The PDK used here is IHP SG13G2 with a modified .lib file: the timing, capacitance and power values were changed, while the .lef, .gds and wire RC files are unchanged. All results below are for the modified .lib, and differ from what the original PDK gives.

$ cat config.mk
export PLATFORM = ihp-sg13g2
export DESIGN_NAME = sonar_ping_scheduler
export DESIGN_NICKNAME = d
export VERILOG_FILES = /design/src/rtl/sonar_ping_scheduler.sv
export SDC_FILE = /design/constraint.sdc
export NUM_CORES = 1
export LEC_CHECK = 0
export BUFFER_PORTS_ARGS = -buffer_cell sg13g2_buf_4
export CAP_MARGIN = 20
export CORE_UTILIZATION = 60
export DETAILED_ROUTE_END_ITERATION = 10
export LIB_FILES = /design/modified/sg13g2_stdcell_typ_1p20V_25C.lib
export MAX_ROUTING_LAYER = Metal4
export PLACE_DENSITY = 0.82
export SYNTH_ARGS = -nofsm -noshare
export SYNTH_HDL_FRONTEND = slang
export SYNTH_SLANG_ARGS = --single-unit
$ cat constraint.sdc
create_clock -name wb_clk_i -period 2.5 [get_ports wb_clk_i]
set_clock_uncertainty 0.05 [all_clocks]
set_input_delay 0.375 -clock wb_clk_i [delete_from_list [all_inputs] [get_ports wb_clk_i]]
set_output_delay 0.375 -clock wb_clk_i [all_outputs]
set_load 0.05 [all_outputs]
$ cat src/rtl/sonar_ping_scheduler.sv
// Sequences one sonar ping: filter clear, TX burst, echo blanking, then a listen window
// that stamps each channel's first comparator hit with the current PCM tick count.
module sonar_ping_scheduler #(
    parameter int NCH   = 10,
    parameter int TOF_W = 16
) (
    input  logic             wb_clk_i,
    input  logic             wb_rst_i,
    input  logic             ce_pcm,
    input  logic             start_i,
    input  logic             abort_i,
    input  logic             irq_clr_i,
    input  logic [7:0]       burst_len_i,
    input  logic [TOF_W-1:0] blank_len_i,
    input  logic [TOF_W-1:0] window_len_i,
    input  logic [NCH-1:0]   cmp_i,
    input  logic [3:0]       tof_sel_i,
    output logic             mclear_o,
    output logic             tx_o,
    output logic             busy_o,
    output logic             done_o,
    output logic             irq_o,
    output logic [NCH-1:0]   hit_o,
    output logic [TOF_W-1:0] tof_o
);

    typedef enum logic [2:0] {
        S_IDLE,
        S_CLEAR,
        S_TX,
        S_BLANK,
        S_LISTEN,
        S_DONE
    } state_t;

    state_t           state_q, state_d;
    logic [TOF_W-1:0] tcnt_q, tcnt_d;
    logic [7:0]       burst_q, burst_d;
    logic [TOF_W-1:0] blank_q, blank_d;
    logic [TOF_W-1:0] window_q, window_d;
    logic [NCH-1:0]   hit_q, hit_d;
    logic [TOF_W-1:0] tof_q [NCH];
    logic [TOF_W-1:0] tof_d [NCH];
    logic             irq_q, irq_d;
    logic [7:0]       burst_last;
    logic             counting;

    // A zero burst length still produces one tick of transmit.
    assign burst_last = (burst_q == 8'd0) ? 8'd0 : burst_q - 8'd1;
    assign counting   = (state_q == S_TX) || (state_q == S_BLANK) || (state_q == S_LISTEN);

    always_comb begin
        state_d  = state_q;
        tcnt_d   = tcnt_q;
        burst_d  = burst_q;
        blank_d  = blank_q;
        window_d = window_q;
        hit_d    = hit_q;
        tof_d    = tof_q;
        irq_d    = irq_q;

        if (counting && ce_pcm && (tcnt_q != '1)) begin
            tcnt_d = tcnt_q + TOF_W'(1);
        end
        if (irq_clr_i) begin
            irq_d = 1'b0;
        end

        case (state_q)
            S_IDLE: begin
                if (start_i) begin
                    burst_d  = burst_len_i;
                    blank_d  = blank_len_i;
                    window_d = window_len_i;
                    hit_d    = '0;
                    for (int k = 0; k < NCH; k++) tof_d[k] = '0;
                    irq_d    = 1'b0;
                    state_d  = S_CLEAR;
                end
            end
            S_CLEAR: begin
                tcnt_d  = '0;
                state_d = S_TX;
            end
            S_TX: begin
                if (ce_pcm && (tcnt_q == TOF_W'(burst_last))) begin
                    state_d = S_BLANK;
                end
            end
            S_BLANK: begin
                if (tcnt_q >= blank_q) begin
                    state_d = S_LISTEN;
                end
            end
            S_LISTEN: begin
                // Only the first hit per channel is stamped; later edges are ignored.
                for (int k = 0; k < NCH; k++) begin
                    if (cmp_i[k] && !hit_q[k]) begin
                        hit_d[k] = 1'b1;
                        tof_d[k] = tcnt_q;
                    end
                end
                if ((&hit_d) || (tcnt_q >= window_q)) begin
                    state_d = S_DONE;
                end
            end
            S_DONE: begin
                if (|hit_q) begin
                    irq_d = 1'b1;
                end
                state_d = S_IDLE;
            end
            default: state_d = S_IDLE;
        endcase

        // Abort drops the ping without completion; captures so far are kept as they were.
        if (abort_i && (state_q != S_IDLE)) begin
            state_d = S_IDLE;
            hit_d   = hit_q;
            tof_d   = tof_q;
            irq_d   = irq_clr_i ? 1'b0 : irq_q;
        end
    end

    always_ff @(posedge wb_clk_i) begin
        if (wb_rst_i) begin
            state_q  <= S_IDLE;
            tcnt_q   <= '0;
            burst_q  <= '0;
            blank_q  <= '0;
            window_q <= '0;
            hit_q    <= '0;
            for (int k = 0; k < NCH; k++) tof_q[k] <= '0;
            irq_q    <= 1'b0;
        end else begin
            state_q  <= state_d;
            tcnt_q   <= tcnt_d;
            burst_q  <= burst_d;
            blank_q  <= blank_d;
            window_q <= window_d;
            hit_q    <= hit_d;
            tof_q    <= tof_d;
            irq_q    <= irq_d;
        end
    end

    assign mclear_o = (state_q == S_CLEAR);
    assign tx_o     = (state_q == S_TX);
    assign busy_o   = (state_q != S_IDLE);
    assign done_o   = (state_q == S_DONE);
    assign irq_o    = irq_q;
    assign hit_o    = hit_q;

    always_comb begin
        tof_o = '0;
        for (int k = 0; k < NCH; k++) begin
            if (tof_sel_i == 4'(k)) begin
                tof_o = tof_q[k];
            end
        end
    end

endmodule
$ cat ihp-sg13g2_excerpts/config.mk
# From ihp-sg13g2/config.mk (excerpt)
# The design's config.mk overrides what is set with ?=.
export DONT_USE_CELLS += \
sg13g2_lgcp_1 \
sg13g2_sighold \
sg13g2_slgcp_1 \
sg13g2_dfrbp_2
export MIN_ROUTING_LAYER    ?= Metal2
export MAX_ROUTING_LAYER    ?= Metal5
$ cat ihp-sg13g2_excerpts/tech.lef
# From ihp-sg13g2/lef/sg13g2_tech.lef (excerpt)
LAYER Metal2
  TYPE ROUTING ;
  DIRECTION VERTICAL ;
  PITCH 0.48 ;
  WIDTH 0.20 ;
END Metal2
LAYER Metal3
  TYPE ROUTING ;
  DIRECTION HORIZONTAL ;
  PITCH 0.42 ;
  WIDTH 0.20 ;
END Metal3
LAYER Metal4
  TYPE ROUTING ;
  DIRECTION VERTICAL ;
  PITCH 0.48 ;
  WIDTH 0.20 ;
END Metal4
LAYER Metal5
  TYPE ROUTING ;
  DIRECTION HORIZONTAL ;
  PITCH 0.42 ;
  WIDTH 0.20 ;
END Metal5
# From ihp-sg13g2/lef/sg13g2_stdcell.lef (excerpt)
SITE CoreSite
  CLASS CORE ;
  SIZE 0.48 BY 3.78 ;
END CoreSite
$ cat ihp-sg13g2_excerpts/setRC.tcl
# From ihp-sg13g2/setRC.tcl (excerpt)
# kohm/um and pF/um, for estimates until the routed wires are extracted.
set_layer_rc -layer Metal2 -resistance 2.53519E-03 -capacitance 1.69121E-04
set_layer_rc -layer Metal3 -resistance 1.54329E-03 -capacitance 1.82832E-04
set_layer_rc -layer Metal4 -resistance 6.31424E-04 -capacitance 1.66454E-04
set_layer_rc -layer Metal5 -resistance 6.84051E-04 -capacitance 8.57431E-05
set_wire_rc -signal -resistance 2.07259E-03 -capacitance 1.73072E-04
set_wire_rc -clock -resistance 2.48603E-03 -capacitance 1.44812E-04
$ cat ihp-sg13g2_excerpts/modified/cells.lib
/* modified .lib (not the original values) */
/* Excerpt of the modified library that the flow read. It holds, for a selection of cell families,
   the type with the most total area after synthesis. Some cells of the worst setup path after
   layout are included. Delay tables are given for some arcs of that path, cut to the rows and
   columns near its slews and loads. Where several tables fit an arc's edges, the slowest sets its
   delay; tables that set no delay on this path are left out. Further tables are examples, with
   their first few index points only. Everything else is left out. */
/* /design/modified/sg13g2_stdcell_typ_1p20V_25C.lib (modified) */
library (sg13g2_stdcell_typ_1p20V_25C) {
  delay_model : table_lookup;
  capacitive_load_unit (1,pf);
  leakage_power_unit : "1pW";
  time_unit : "1ns";
  voltage_unit : "1V";
  nom_voltage : 1.2;
  power_lut_template (POWER_7x7ds1) {
    variable_1 : input_transition_time;
    variable_2 : total_output_net_capacitance;
  }
  lu_table_template (TIMING_DELAY_7x7ds1) {
    variable_1 : input_net_transition;
    variable_2 : total_output_net_capacitance;
  }
  power_lut_template (passive_POWER_7x1ds1) {
    variable_1 : input_transition_time;
  }
  cell (sg13g2_a21oi_1) {
    area : 9.072;
    cell_leakage_power : 81.2787;
    pin (Y) {
      direction : "output";
      function : "!((A1*A2)+B1)";
      max_capacitance : 0.3;
      timing () {
        related_pin : "B1";
        timing_sense : negative_unate;
        timing_type : combinational;
        when : "(A1 * !A2)";
        cell_fall (TIMING_DELAY_7x7ds1) {
          index_1 ("0.0186, 0.0966, 0.174");
          index_2 ("0.001, 0.0234");
          values ( \
            "0.0198124, 0.0661743", \
            "0.0392032, 0.107265", \
            "0.0495217, 0.137967" \
          );
        }
      }
      internal_power () {
        related_pin : "B1";
        rise_power (POWER_7x7ds1) {
          index_1 ("0.0186, 0.0966, 0.174");
          index_2 ("0.001, 0.0234");
          values ( \
            "0.00268983, 0.00322651", \
            "0.00261853, 0.00292801", \
            "0.00280324, 0.0028362" \
          );
        }
      }
    }
    pin (A1) {
      direction : "input";
      capacitance : 0.00412907;
    }
    pin (A2) {
      direction : "input";
      capacitance : 0.0041778;
    }
    pin (B1) {
      direction : "input";
      capacitance : 0.00394326;
    }
  }
  cell (sg13g2_and2_1) {
    area : 9.072;
    cell_leakage_power : 101.831;
    pin (X) {
      direction : "output";
      function : "(A*B)";
      max_capacitance : 0.3;
      timing () {
        related_pin : "A";
        timing_sense : positive_unate;
        timing_type : combinational;
        cell_rise (TIMING_DELAY_7x7ds1) {
          index_1 ("0.0186, 0.0966, 0.174");
          index_2 ("0.001, 0.0234");
          values ( \
            "0.0914905, 0.186413", \
            "0.135912, 0.232178", \
            "0.165063, 0.262469" \
          );
        }
      }
    }
    pin (A) {
      direction : "input";
      capacitance : 0.00279682;
    }
    pin (B) {
      direction : "input";
      capacitance : 0.00278973;
    }
  }
  cell (sg13g2_buf_1) {
    area : 7.2576;
    cell_leakage_power : 63.9839;
    pin (X) {
      direction : "output";
      function : "A";
      max_capacitance : 0.3;
      timing () {
        related_pin : "A";
        timing_sense : positive_unate;
        timing_type : combinational;
        cell_rise (TIMING_DELAY_7x7ds1) {
          index_1 ("0.3294, 0.6408");
          index_2 ("0.039, 0.0648, 0.108");
          values ( \
            "0.204334, 0.263772, 0.363398", \
            "0.242457, 0.301819, 0.401075" \
          );
        }
      }
    }
    pin (A) {
      direction : "input";
      capacitance : 0.00262553;
    }
  }
  cell (sg13g2_dfrbpq_1) {
    area : 48.9888;
    cell_leakage_power : 342.046;
    pin (Q) {
      direction : "output";
      function : "IQ";
      max_capacitance : 0.3;
      timing () {
        related_pin : "CLK";
        timing_sense : non_unate;
        timing_type : rising_edge;
        cell_fall (TIMING_DELAY_7x7ds1) {
          index_1 ("0.0186, 0.0966, 0.174");
          index_2 ("0.001, 0.0234, 0.039");
          values ( \
            "0.135771, 0.184024, 0.214483", \
            "0.168867, 0.217231, 0.247811", \
            "0.191116, 0.239454, 0.270001" \
          );
        }
      }
    }
    pin (CLK) {
      direction : "input";
      capacitance : 0.00301895;
      internal_power () {
        rise_power (passive_POWER_7x1ds1) {
          index_1 ("0.0186, 0.0966, 0.174");
          values ( \
            "0.0159074, 0.0153511, 0.0153891" \
          );
        }
      }
    }
    pin (D) {
      direction : "input";
      capacitance : 0.00154739;
    }
    pin (RESET_B) {
      direction : "input";
      capacitance : 0.00554446;
    }
    ff (IQ,IQN) {
      clear : "RESET_B'";
      clocked_on : "CLK";
      next_state : "D";
    }
  }
  cell (sg13g2_inv_1) {
    area : 5.4432;
    cell_leakage_power : 23.3112;
    pin (Y) {
      direction : "output";
      function : "!(A)";
      max_capacitance : 0.3;
      timing () {
        related_pin : "A";
        timing_sense : negative_unate;
        timing_type : combinational;
        cell_rise (TIMING_DELAY_7x7ds1) {
          index_1 ("0.0186, 0.0966, 0.174");
          index_2 ("0.001, 0.0234");
          values ( \
            "0.0160405, 0.0662196", \
            "0.0310701, 0.0993556", \
            "0.0385783, 0.125603" \
          );
        }
      }
    }
    pin (A) {
      direction : "input";
      capacitance : 0.00332624;
    }
  }
  cell (sg13g2_mux2_1) {
    area : 18.144;
    cell_leakage_power : 88.682;
    pin (X) {
      direction : "output";
      function : "(!S*A0)+(S*A1)";
      max_capacitance : 0.3;
      timing () {
        related_pin : "A0";
        timing_sense : positive_unate;
        timing_type : combinational;
        cell_rise (TIMING_DELAY_7x7ds1) {
          index_1 ("0.0186, 0.0966, 0.174");
          index_2 ("0.001, 0.0234, 0.039");
          values ( \
            "0.0637652, 0.120764, 0.156591", \
            "0.0924288, 0.149696, 0.185601", \
            "0.111934, 0.169922, 0.205943" \
          );
        }
      }
    }
    pin (A0) {
      direction : "input";
      capacitance : 0.00305861;
    }
    pin (A1) {
      direction : "input";
      capacitance : 0.00317307;
    }
    pin (S) {
      direction : "input";
      capacitance : 0.00555534;
    }
  }
  cell (sg13g2_nand2_1) {
    area : 7.2576;
    cell_leakage_power : 55.247;
    pin (Y) {
      direction : "output";
      function : "!(A*B)";
      max_capacitance : 0.3;
      timing () {
        related_pin : "B";
        timing_sense : negative_unate;
        timing_type : combinational;
        cell_fall (TIMING_DELAY_7x7ds1) {
          index_1 ("0.0966, 0.174, 0.3294");
          index_2 ("0.0234, 0.039, 0.0648");
          values ( \
            "0.135349, 0.188213, 0.274739", \
            "0.161014, 0.216482, 0.304195", \
            "0.203021, 0.265429, 0.359316" \
          );
        }
      }
    }
    pin (A) {
      direction : "input";
      capacitance : 0.00346312;
    }
    pin (B) {
      direction : "input";
      capacitance : 0.00357374;
    }
  }
  cell (sg13g2_nor2_1) {
    area : 7.2576;
    cell_leakage_power : 55.5587;
    pin (Y) {
      direction : "output";
      function : "!(A+B)";
      max_capacitance : 0.3;
      timing () {
        related_pin : "A";
        timing_sense : negative_unate;
        timing_type : combinational;
        cell_rise (TIMING_DELAY_7x7ds1) {
          index_1 ("0.0186, 0.0966, 0.174");
          index_2 ("0.001, 0.0234");
          values ( \
            "0.0453037, 0.18675", \
            "0.0708594, 0.220363", \
            "0.0847454, 0.249692" \
          );
        }
      }
      timing () {
        related_pin : "B";
        timing_sense : negative_unate;
        timing_type : combinational;
        cell_rise (TIMING_DELAY_7x7ds1) {
          index_1 ("0.0186, 0.0966, 0.174");
          index_2 ("0.001, 0.0234, 0.039");
          values ( \
            "0.0382792, 0.181315, 0.278615", \
            "0.0629838, 0.219443, 0.316851", \
            "0.0763281, 0.255365, 0.354163" \
          );
        }
      }
      internal_power () {
        related_pin : "B";
        rise_power (POWER_7x7ds1) {
          index_1 ("0.0186, 0.0966, 0.174");
          index_2 ("0.001, 0.0234, 0.039");
          values ( \
            "0.00343525, 0.00407778, 0.00408163", \
            "0.00330696, 0.00368824, 0.00374286", \
            "0.00354394, 0.00365422, 0.0036835" \
          );
        }
      }
    }
    pin (A) {
      direction : "input";
      capacitance : 0.00297987;
    }
    pin (B) {
      direction : "input";
      capacitance : 0.00286068;
    }
  }
  cell (sg13g2_o21ai_1) {
    area : 9.072;
    cell_leakage_power : 54.4552;
    pin (Y) {
      direction : "output";
      function : "!((A1+A2)*B1)";
      max_capacitance : 0.3;
      timing () {
        related_pin : "B1";
        timing_sense : negative_unate;
        timing_type : combinational;
        when : "(!A1 * A2)";
        cell_fall (TIMING_DELAY_7x7ds1) {
          index_1 ("0.0966, 0.174");
          index_2 ("0.001, 0.0234");
          values ( \
            "0.0697934, 0.224271", \
            "0.0848048, 0.270175" \
          );
        }
      }
    }
    pin (A1) {
      direction : "input";
      capacitance : 0.00394471;
    }
    pin (A2) {
      direction : "input";
      capacitance : 0.0039085;
    }
    pin (B1) {
      direction : "input";
      capacitance : 0.00375527;
    }
  }
  cell (sg13g2_or2_1) {
    area : 9.072;
    cell_leakage_power : 49.4048;
    pin (X) {
      direction : "output";
      function : "(A+B)";
      max_capacitance : 0.3;
      timing () {
        related_pin : "A";
        timing_sense : positive_unate;
        timing_type : combinational;
        cell_rise (TIMING_DELAY_7x7ds1) {
          index_1 ("0.0186, 0.0966, 0.174");
          index_2 ("0.001, 0.0234");
          values ( \
            "0.0839864, 0.182288", \
            "0.13936, 0.238442", \
            "0.175071, 0.275447" \
          );
        }
      }
    }
    pin (A) {
      direction : "input";
      capacitance : 0.00249344;
    }
    pin (B) {
      direction : "input";
      capacitance : 0.00232009;
    }
  }
  cell (sg13g2_tiehi) {
    area : 7.2576;
    cell_leakage_power : 24.3878;
    pin (L_HI) {
      direction : "output";
      function : "1";
    }
  }
  cell (sg13g2_xnor2_1) {
    area : 14.5152;
    cell_leakage_power : 79.8545;
    pin (Y) {
      direction : "output";
      function : "!(A^B)";
      max_capacitance : 0.3;
      timing () {
        related_pin : "A";
        timing_sense : non_unate;
        timing_type : combinational;
        cell_rise (TIMING_DELAY_7x7ds1) {
          index_1 ("0.0186, 0.0966, 0.174");
          index_2 ("0.001, 0.0234, 0.039");
          values ( \
            "0.069627, 0.238611, 0.353724", \
            "0.10488, 0.279786, 0.395365", \
            "0.12678, 0.31535, 0.431927" \
          );
        }
      }
    }
    pin (A) {
      direction : "input";
      capacitance : 0.00618397;
    }
    pin (B) {
      direction : "input";
      capacitance : 0.00559714;
    }
  }
}
(results with the modified .lib)
== Cells and area after synthesis, for the excerpt's cell types ==
Cells by type
  dfrbpq_1: count 230, area of all instances 11267.4 µm²
  nor2_1: count 374, area of all instances 2714.3 µm²
  a21oi_1: count 228, area of all instances 2068.4 µm²
  nand2_1: count 112, area of all instances 812.9 µm²
  buf_1: count 75, area of all instances 544.3 µm²
  o21ai_1: count 37, area of all instances 335.7 µm²
  and2_1: count 24, area of all instances 217.7 µm²
  xnor2_1: count 14, area of all instances 203.2 µm²
  inv_1: count 22, area of all instances 119.8 µm²
  or2_1: count 8, area of all instances 72.6 µm²
  mux2_1: count 2, area of all instances 36.3 µm²
  tiehi: count 1, area of all instances 7.3 µm²
  types not in the excerpt (20): count 302, area of all instances 3282.7 µm²
  total: count 1429, area of all instances 21682.5 µm²

== Cell delays on the worst setup path of the routed design ==
With extracted wires. A load is pins plus wire; the timer also models wire resistance, so a delay can differ from the table's value at that load.
Start of the path
  path kind: register to register
  launch clock arrival: 0.2458 ns
Arc by arc
  dfrbpq_1: pins CLK -> Q, edge in and out rise -> fall, wire delay to the input 0.0000 ns, input slew 0.0216 ns, fanout 6, load capacitance 0.0276 pF, cell delay 0.1932 ns, arrival at the output 0.4390 ns
  nor2_1: pins A -> Y, edge in and out fall -> rise, wire delay to the input 0.0002 ns, input slew 0.0795 ns, fanout 2, load capacitance 0.0089 pF, cell delay 0.1175 ns, arrival at the output 0.5567 ns
  nand2_1: pins B -> Y, edge in and out rise -> fall, wire delay to the input 0.0001 ns, input slew 0.1040 ns, fanout 8, load capacitance 0.0383 pF, cell delay 0.1882 ns, arrival at the output 0.7451 ns
  o21ai_1: pins A2 -> Y, edge in and out fall -> rise, wire delay to the input 0.0004 ns, input slew 0.1886 ns, fanout 7, load capacitance 0.0326 pF, cell delay 0.4852 ns, arrival at the output 1.2306 ns
  buf_1: pins A -> X, edge in and out rise -> rise, wire delay to the input 0.0002 ns, input slew 0.4752 ns, fanout 7, load capacitance 0.0401 pF, cell delay 0.2244 ns, arrival at the output 1.4552 ns
  o21ai_1: pins B1 -> Y, edge in and out rise -> fall, wire delay to the input 0.0008 ns, input slew 0.1414 ns, fanout 3, load capacitance 0.0152 pF, cell delay 0.1874 ns, arrival at the output 1.6434 ns
  buf_1: pins A -> X, edge in and out fall -> fall, wire delay to the input 0.0001 ns, input slew 0.1588 ns, fanout 6, load capacitance 0.0415 pF, cell delay 0.1649 ns, arrival at the output 1.8085 ns
  buf_1: pins A -> X, edge in and out fall -> fall, wire delay to the input 0.0019 ns, input slew 0.1116 ns, fanout 7, load capacitance 0.0416 pF, cell delay 0.1550 ns, arrival at the output 1.9653 ns
  buf_1: pins A -> X, edge in and out fall -> fall, wire delay to the input 0.0006 ns, input slew 0.1113 ns, fanout 8, load capacitance 0.0395 pF, cell delay 0.1509 ns, arrival at the output 2.1169 ns
  nor2_1: pins B -> Y, edge in and out fall -> rise, wire delay to the input 0.0004 ns, input slew 0.1058 ns, fanout 1, load capacitance 0.0098 pF, cell delay 0.1271 ns, arrival at the output 2.2443 ns
  a21oi_1: pins B1 -> Y, edge in and out rise -> fall, wire delay to the input 0.0001 ns, input slew 0.1159 ns, fanout 1, load capacitance 0.0061 pF, cell delay 0.0583 ns, arrival at the output 2.3028 ns
  nor2_1: pins B -> Y, edge in and out fall -> rise, wire delay to the input 0.0000 ns, input slew 0.0589 ns, fanout 1, load capacitance 0.0033 pF, cell delay 0.0663 ns, arrival at the output 2.3691 ns
At the end point
  arrival: 2.3691 ns
  data required time: 2.5851 ns
  setup slack: 0.2160 ns

(results with the modified .lib)
==> results.py <==
metrics = {
    "detailed_routing": {
        "wire_per_inst_um": 25.8,
        "vias": 10800,
        "routed_wl_um": 47300,
        "ant_nets": 0,
        "dr.pass1.iters": 5,
        "drtIter0Drc": 629,
        "remaining_drc_errors": 0,
        "vias_per_cell": 5.90,
    },
    "global_routing": {
        "use_metal2_pct": 30.8,
        "busiest_layer": "Metal2",
        "grt_overflow": 0,
        "grt_max_degree": 9,
        "antenna_found_initial": 0,
        "metal4_usage_pct": 0.345,
        "grt_pass1_wl_um": 74800,
        "use_metal3_pct": 19.7,
        "grt_usage_pct": 17.2,
        "grt_pass1_vias": 10800,
    },
    "layout": {
        "fin_util_pct": 75.3,
        "drive_gt1_share_pct": 8.09,
        "fin_nets": 1888,
        "area_growth_pct": 21.9,
        "antennaDiodeCount": 0,
        "finalNonFillerCells": 1830,
        "fill_cells": 1564,
    },
    "cts": {
        "cts_tree": "built",
        "cts.sinks": 230,
        "numCtsBuffers": 38,
        "clk_latency_ps": 250,
        "htree_levels": 3,
        "clk_pin_slew_ps": 20,
        "clockBufferDepth": 3,
        "cts_root_buffer": "buf_8",
        "cts_hold_buf": 0,
    },
    "sta": {
        "setup_viol": 0,
        "fin_tns_setup_ps": 0,
        "final_max_slew_viol_count": 0,
        "fin_crit_ps": 2280,
        "post-route-period-util_pct": 91.4,
        "worst_pin_slew_ps": 864,
        "finalHoldWorstSlack_ps": 219,
        "hold_violations": 0,
        "fmax_mhz": 438,
        "postLayoutSetupSlackWorst_ps": 216,
        "max-slew-margin-rel_pct": 65.6,
        "drv_fanout": 0,
        "rsz0062_at_grt": "false",
    },
    "logic_synthesis": {
        "yosysSeqAreaShare_pct": 52.0,
        "synth_area_per_cell_um2": 15.2,
        "yosysWarnings": 1,
        "synth_cell_types": 32,
        "syn-cell-area_mm2": 0.0217,
        "synth-seq-cells": 230,
        "netlist_instances": 1429,
    },
    "power_and_ir_drop": {
        "seqPwrFrac_pct": 60.3,
        "ir_worst_vdd_mv": 16.6,
        "p_per_area_mw_per_mm2": 473,
        "clkPwrFrac_pct": 27.4,
        "switchingPower_uw": 2300,
        "leakagePower_uw": 0.360,
        "switching_share_pct": 18.4,
        "power_frac_comb_pct": 12.3,
        "cellInternalPower_uw": 10200,
    },
    "critical_path": {
        "arrival_ps": 2370,
        "crit_required_ps": 2590,
        "critPathMaxFanout": 8,
        "crit_path_end_kind": "flop",
        "worstSetupPathType": "reg2reg",
        "r2r_setup_slack_ps": 220,
        "critPathLaunchType": "flop",
    },
    "outcome": {
        "status": "finished, final reports clean",
    },
    "place": {
        "hpwl_um": 36800,
        "gp_congestion": 0.670,
        "port_buffers": 90,
        "dp_cells": 1785,
        "place_ws_ps": 133,
    },
    "die": {
        "core_area_mm2": 0.0351,
        "die-area_mm2": 0.0507,
        "n_tap_cell": 0,
        "die_w_um": 225,
        "num_rows": 49,
        "start_util_pct": 61.8,
        "die_height_um": 225,
        "io_pins": 91,
    },
    "worst_hold_path": {
        "worstHoldPathType": "reg2reg",
    },
    "flow_run": {
        "maxCapViolCount": 0,
    },
}
[what timing repair did]
action / in CTS / in global routing
setup buffers: 0 / 3
resized for setup: 0 / 0
endpoints found under the setup margin: 0 / 17
[logic make-up (layout without fill, tap and decap cells)]
group | Yosys count | in the layout | share of synthesized area (%)
simple gates | 661 | 661 | 24.3
compound gates | 363 | 363 | 16.2
flops | 230 | 230 | 52.0
buf+inv | 148 | 320 | 5.74
xor+xnor | 24 | 24 | 1.61
mux | 2 | 2 | 0.167
other cells | 1 | 230 | 0.0335
[through the flow]
stage / area (um^2) / total power [uW]
after global placement: 24700 / 9040
after floorplan: 23300 / 8680
after CTS: 26400 / 12500
after detailed placement: 24700 / 9080
after global routing: 26400 / 12800
final: 26400 / 12500
[metal layers]
metal   vias up  wire length (um)
Metal1     5568                 -
Metal2     4860             23900
Metal3      362             21200
Metal4        0              2230
Metal5        -                 0
[power by group through the flow]
stage	combinational, uW	clock (uW)	sequential, uW
after CTS	1500	3440	7540
final	1540	3420	7550
after detailed placement	1490	0	7590
after global placement	1460	0	7590
after global routing	1670	3570	7560
after floorplan	1090	0	7590
[state kept, by name (all words and copies together) (netlist names)]
register and count:
tof_q 160, blank_q 16, tcnt_q 16, window_q 16
hit_o 10, burst_q 8, state_q 3, irq_o 1
[cell usage in the layout, fill, tap and decap left out, drive strengths merged]
master  synthesis  routed
and4            2       2
xor2           10      10
xnor2          14      14
nor4           11      11
or4             3       3
nand3b          3       3
inv            22      23
a22oi          85      85
a21oi         228     228
dfrbpq        230     230
and2           24      24
nor2          374     374
nand3          14      14
nor3           18      18
and3            1       1
a221oi          8       8
nor2b          34      34
nand4          25      25
tiehi           1     230
or2             8       8
buf           126     297
a21o            5       5
or3             2       2
nand2         112     112
o21ai          37      37
mux2            2       2
nand2b         30      30
[cell usage after synthesis]
cell type  instances  area (um^2)
tiehi              1         7.26
nor2_1           374         2710
nor3_2             3         49.0
nand2_1          112          813
buf_8              1         23.6
mux2_1             2         36.3
o21ai_1           37          336
a21o_1             5         63.5
dfrbpq_1         230        11300
xor2_1            10          145
a22oi_1           85          922
nand3_1           14          127
buf_2             31          281
and4_1             2         29.0
or2_1              8         72.6
xnor2_1           14          203
nor2b_1           34          308
nand4_1           25          272
buf_1             75          544
or4_1              3         43.5
nor4_1             9         98.0
nand3b_1           3         38.1
and2_1            24          218
nor3_1            15          136
or3_1              2         25.4
buf_4             19          276
a221oi_1           8          116
and3_1             1         12.7
a21oi_1          228         2070
nand2b_1          30          272
inv_1             22          120
nor4_2             2         43.5
[critical path: stages, from the launching register on]
cell and delay, ps:
dfrbpq_1 190, nor2_1 120, nand2_1 190, o21ai_1 490
buf_1 220, o21ai_1 190, buf_1 160, buf_1 150
buf_1 150, nor2_1 130, a21oi_1 60, nor2_1 70
[final cells by class]
cell class | instances | area, um^2 | share of cell area [%]
clock buffers | 41 | 1660 | 6.29
flip-flops and latches | 230 | 11300 | 42.6
repair buffers | 256 | 2540 | 9.62
tie cells | 230 | 1670 | 6.31
multi-input cells | 1050 | 9170 | 34.7
clock inverters | 1 | 7.26 | 0.0275
inverters | 22 | 120 | 0.453
[worst paths after layout]
check / start / endpoint / depth (start not counted)
max: state_q[0] / tof_q[4] / 11
min: window_q[11] / window_q[11] / 2
max reg2reg: state_q[0] / tof_q[4] / 11
min reg2reg: window_q[11] / window_q[11] / 2
Power figures use the tool's default switching activity.
